File: config.mk
export PLATFORM = asap7
export DESIGN_NAME = sa_leaf_rr_merge
export DESIGN_NICKNAME = d
export VERILOG_FILES = /design/src/rtl/sa_merge_pkg.sv /design/src/rtl/sa_rr_pick.sv /design/src/rtl/sa_leaf_rr_merge.sv
export SDC_FILE = /design/constraint.sdc
export NUM_CORES = 1
export LEC_CHECK = 0
export BUFFER_PORTS_ARGS = -buffer_cell BUFx2_ASAP7_75t_R
export CORE_ASPECT_RATIO = 1.5
export CORE_UTILIZATION = 40
export CORNER = TC
export DETAILED_ROUTE_END_ITERATION = 12
export PLACE_DENSITY_LB_ADDON = 0.08
export SYNTH_ARGS = -nofsm -noshare
export SYNTH_HDL_FRONTEND = slang
export SYNTH_SLANG_ARGS = --single-unit
File: constraint.sdc
# times in ps, capacitances in fF
create_clock -name clk -period 549 [get_ports clk]
set_clock_uncertainty 15 [all_clocks]
set_input_delay 109.8 -clock clk [delete_from_list [all_inputs] [get_ports clk]]
set_output_delay 109.8 -clock clk [all_outputs]
set_load 2 [all_outputs]
File: src/rtl/sa_merge_pkg.sv
// Shared types and helpers for the leaf round-robin merge stage.
package sa_merge_pkg;

  typedef enum logic {
    IDLE,
    LOCKED
  } state_t;

  localparam int PKT_CNT_W = 16;

  function automatic int src_w(input int n);
    return (n <= 2) ? 1 : $clog2(n);
  endfunction

endpackage

File: src/rtl/sa_rr_pick.sv
// Rotate-priority picker: first requester after ptr, wrapping modulo NUM_SRC.
module sa_rr_pick
  import sa_merge_pkg::*;
#(
  parameter int NUM_SRC = 5,
  parameter int SRC_W   = src_w(NUM_SRC)
) (
  input  logic [NUM_SRC-1:0] req,
  input  logic [SRC_W-1:0]   ptr,
  output logic [NUM_SRC-1:0] gnt,
  output logic [SRC_W-1:0]   gnt_idx
);

  logic found;

  always_comb begin
    gnt     = '0;
    gnt_idx = '0;
    found   = 1'b0;
    for (int k = 1; k <= NUM_SRC; k++) begin
      int idx;
      idx = (int'(ptr) + k) % NUM_SRC;
      if (!found && req[idx]) begin
        found        = 1'b1;
        gnt[idx]     = 1'b1;
        gnt_idx      = SRC_W'(idx);
      end
    end
  end

endmodule

File: src/rtl/sa_leaf_rr_merge.sv
// Packet-aware round-robin merge of leaf streams into one registered
// output, with grant lock across multi-beat packets and a packet counter.
module sa_leaf_rr_merge
  import sa_merge_pkg::*;
#(
  parameter int NUM_SRC = 5,
  parameter int DATA_W  = 16,
  parameter int SRC_W   = src_w(NUM_SRC)
) (
  input  logic                      clk,
  input  logic                      rst,
  input  logic [NUM_SRC-1:0]        src_valid,
  input  logic [NUM_SRC-1:0]        src_last,
  input  logic [NUM_SRC*DATA_W-1:0] src_data,
  output logic [NUM_SRC-1:0]        src_ready,
  output logic                      out_valid,
  input  logic                      out_ready,
  output logic [DATA_W-1:0]         out_data,
  output logic                      out_last,
  output logic [SRC_W-1:0]          out_src,
  output logic [PKT_CNT_W-1:0]      pkt_count
);

  state_t              state_q, state_d;
  logic [SRC_W-1:0]    ptr_q, ptr_d;
  logic [SRC_W-1:0]    lock_q, lock_d;
  logic [SRC_W-1:0]    pick_idx, sel;
  logic [NUM_SRC-1:0]  pick_gnt, grant;
  logic                locked, load, xfer, sel_last;
  logic [DATA_W-1:0]   sel_data;

  sa_rr_pick #(
    .NUM_SRC (NUM_SRC),
    .SRC_W   (SRC_W)
  ) u_pick (
    .req     (src_valid),
    .ptr     (ptr_q),
    .gnt     (pick_gnt),
    .gnt_idx (pick_idx)
  );

  assign locked    = (state_q == LOCKED);
  assign grant     = locked ? (NUM_SRC'(1) << lock_q) : pick_gnt;
  assign sel       = locked ? lock_q : pick_idx;
  // Ready is held low while reset is applied, not just after it.
  assign load      = !rst && (!out_valid || out_ready);
  assign src_ready = grant & {NUM_SRC{load}};
  assign xfer      = |(src_valid & src_ready);
  assign sel_data  = src_data[int'(sel)*DATA_W +: DATA_W];
  assign sel_last  = src_last[sel];

  always_comb begin
    state_d = state_q;
    ptr_d   = ptr_q;
    lock_d  = lock_q;
    if (xfer) begin
      unique case (state_q)
        IDLE: begin
          if (sel_last) begin
            ptr_d = sel;
          end else begin
            state_d = LOCKED;
            lock_d  = sel;
          end
        end
        LOCKED: begin
          if (sel_last) begin
            state_d = IDLE;
            ptr_d   = lock_q;
          end
        end
        default: state_d = IDLE;
      endcase
    end
  end

  always_ff @(posedge clk or posedge rst) begin
    if (rst) begin
      state_q <= IDLE;
      ptr_q   <= SRC_W'(NUM_SRC - 1);
      lock_q  <= '0;
    end else begin
      state_q <= state_d;
      ptr_q   <= ptr_d;
      lock_q  <= lock_d;
    end
  end

  always_ff @(posedge clk or posedge rst) begin
    if (rst) begin
      out_valid <= 1'b0;
      out_data  <= '0;
      out_last  <= 1'b0;
      out_src   <= '0;
    end else if (xfer) begin
      out_valid <= 1'b1;
      out_data  <= sel_data;
      out_last  <= sel_last;
      out_src   <= sel;
    end else if (out_ready) begin
      out_valid <= 1'b0;
    end
  end

  always_ff @(posedge clk or posedge rst) begin
    if (rst) begin
      pkt_count <= '0;
    end else if (out_valid && out_ready && out_last
                 && pkt_count != '1) begin
      pkt_count <= pkt_count + 1'b1;
    end
  end

endmodule

==> flow_metrics.tcl <==
set metrics [dict create \
    drtPass1Iterations 4 \
    synth_seq_cells 44 \
    fin_cells 909 \
    clkTransAtPathRegs_ps 27 \
    clk_latency_ps 58 \
    reg2reg_slack_ps -4 \
    grt_pass1_vias 5953 \
    yosys-top-cells-area "DFFASRHQNx1 25%, OA211x2 7.2%, NAND2x1 6.9%, INVx1 5.4%, AOI22x1 4.6%" \
    yosys.area.top_type "DFFASRHQNx1" \
    finalCriticalPeriod_ps 570.4 \
    cts_buffers 5 \
    nFillCells 966 \
    synthTopCellsByCount "81 x INVx1, 52 x NAND2x1, 44 x DFFASRHQNx1, 41 x OA211x2, 31 x OR3x1" \
    gp_congestion 0.5719 \
    worst_pin_slew_ps 208.1 \
    start_kind "flop" \
    grt_max_degree 45 \
    yosysSeqAreaShare_pct 25.19 \
    drt-total-wl_um 1972 \
    initial_core_util_pct 40.37 \
    fin_crit_sh_pct 103.9 \
    syn_avg_cell_area_um2 0.1240 \
    fmax_ghz 1.753 \
    final_nets 886 \
    wire_per_inst_um 2.169 \
    core_um2 164.1 \
    post-synth-top-count-cell "INVx1" \
    die_y_um 17.76 \
    drive_above_1_share_pct 53.09 \
    num_vias 6066 \
    area_growth_pct 39.74 \
    grt.overflow.total 0 \
    crit_path_max_fanout 6 \
    violations "setup timing" \
    drv_cap 0 \
    rows 58 \
    status "finished with violations" \
    whs_ps 40.90 \
    io-pin-count 135 \
    async_flop_share_pct 100.0 \
    yosysUniqueCellTypes 46 \
    post-place-cells 873 \
    postCtsHoldBufs 0 \
    hold_viol 0 \
    drt_iter0_drc 107 \
    slew_viol_final 0 \
    io_buffers 134 \
    cts_tree "done" \
    synthesis.instances 534 \
    grtUsageTotal_pct 10.33 \
    crit_required_ps 424 \
    synth_top_flop_cell "DFFASRHQNx1" \
    holdCritPathClass "flop to flop" \
    end_kind "output port" \
    slew_headroom_pct 34.97 \
    num_antenna_cells 0 \
    yosysWarnings 1 \
    crit_arrival_ps 446 \
    via_per_inst 6.673 \
    grt_pass1_wl_um 2945 \
    die_area_um2 222.1 \
    finalSetupViolations 15 \
    layout_setup_ws_ps -21.39 \
    synthesis.area_um2 66.22 \
    postRouteAntennaNets 0 \
    dp.final_hpwl_um 1597 \
    route.detailed.drc 0 \
    dieWidth_um 12.51 \
    clk_path_buf_depth 2 \
    cts_root_buffer "BUFx4" \
    rsz0062_at_grt "yes" \
    synth_top_cell_area_share_pct 25.19 \
    cts_sinks 44 \
    path_class "flop to output port" \
    htree_levels 2 \
]
==> per-layer routing <==
metal  vias up  GRT usage (%)  routed length (um)
M1        2359              -                   -
M2        3294          19.18                 586
M3         329          24.88                1121
M4          84          1.474                 157
M5           0          3.772                 106
M6           0              0                   0
M7           -              0                   0
==> logic make-up after synthesis <==
| group | count (synthesis) | share of synthesized area, % |
|---|---|---|
| fa+ha+maj | 2 | 0.3963 |
| simple gates | 185 | 26.57 |
| xor+xnor | 15 | 3.633 |
| flops | 44 | 25.19 |
| other cells | 1 | 0.06605 |
| compound gates | 167 | 32.56 |
| buf+inv | 120 | 11.58 |
==> through the flow <==
stage / instance area (um2) / util [%] / setup WS (ps) / setup TNS [ps]
2_1_floorplan: 70.51 / - / -13.06 / -158.7
3_3_place_gp: 87.10 / 53.09 / -18.74 / -261.3
3_5_place_dp: 87.10 / 53.09 / -18.42 / -303.6
4_1_cts: 90.26 / 55.02 / -21.57 / -53.97
5_1_grt: 92.54 / 56.41 / -30.72 / -263.5
6_report: 92.54 / 56.41 / -21.39 / -76.29
==> area by class of cell <==
class | instances | area, um2 | share of cell area (%)
clock inverters | 1 | 0.08748 | 0.09453
inverters | 82 | 3.703 | 4.002
multi-input cells | 369 | 44.06 | 47.61
clock buffers | 6 | 0.7144 | 0.7720
well taps | 116 | 3.383 | 3.655
flip-flops and latches | 44 | 16.68 | 18.02
tie cells | 44 | 1.925 | 2.080
repair buffers | 247 | 21.99 | 23.76
==> registers in the layout, indices dropped and copies added, names as in the netlist <==
register / cells
lock_q: 3
pkt_count: 16
out_src: 3
out_valid: 1
out_data: 16
ptr_q: 3
locked: 1
out_last: 1
==> layout by cell type (no fill, tap or decap), types with 4 or more instances in the layout <==
master,instances
BUFx6f,16
OR2x2,9
OA211x2,41
AND3x1,24
AO221x1,7
NAND2x2,30
AOI221x1,4
NOR2x1,11
BUFx4,5
AO211x2,5
BUFx2,130
AND2x2,23
NAND2x1,23
INVx1,77
INVx2,4
AND5x1,4
AND4x1,9
DFFASRHQNx1,44
XNOR2x2,14
AO32x1,9
AO31x2,4
AO21x1,14
AOI21x1,25
OAI21x1,9
AND2x4,5
AOI22x1,21
OA21x2,14
BUFx3,91
OR3x1,30
BUFx12f,4
TIEHIx1,44
==> path summary, 6_finish.rpt <==
path / start / endpoint / cells past startpoint
worst max-delay path: ptr_q[0] / src_ready[3] / 13
worst min-delay path: out_data[2] / out_data[2] / 1
worst max register to register: ptr_q[0] / out_data[8] / 17
worst min register to register: out_data[2] / out_data[2] / 1
max in group asynchronous: rst / ptr_q[2] / 2
min in group asynchronous: rst / ptr_q[0] / 2
==> worst max-delay path, stage by stage, from the launching register on <==
cell	delay [ps]
DFFASRHQNx1	71
BUFx6f	28
BUFx12f	19
XNOR2x2	40
NAND2x1	13
AO21x1	24
AND3x4	33
BUFx3	22
BUFx4f	20
AND3x1	27
AOI221x1	22
INVx1	17
OA21x2	25
BUFx2	21
==> timing repair <==
action / 4_1_cts / 5_1_grt
endpoints found under the setup margin: 4 / 22
setup buffers: 18 / 7
gates cloned: 1 / 4
gates resized for setup: 19 / 18
pin swaps: 18 / 28
Power is left out: the tool's default activity adds up to more than one toggle a clock period on the data nets, which glitch-free logic cannot reach.
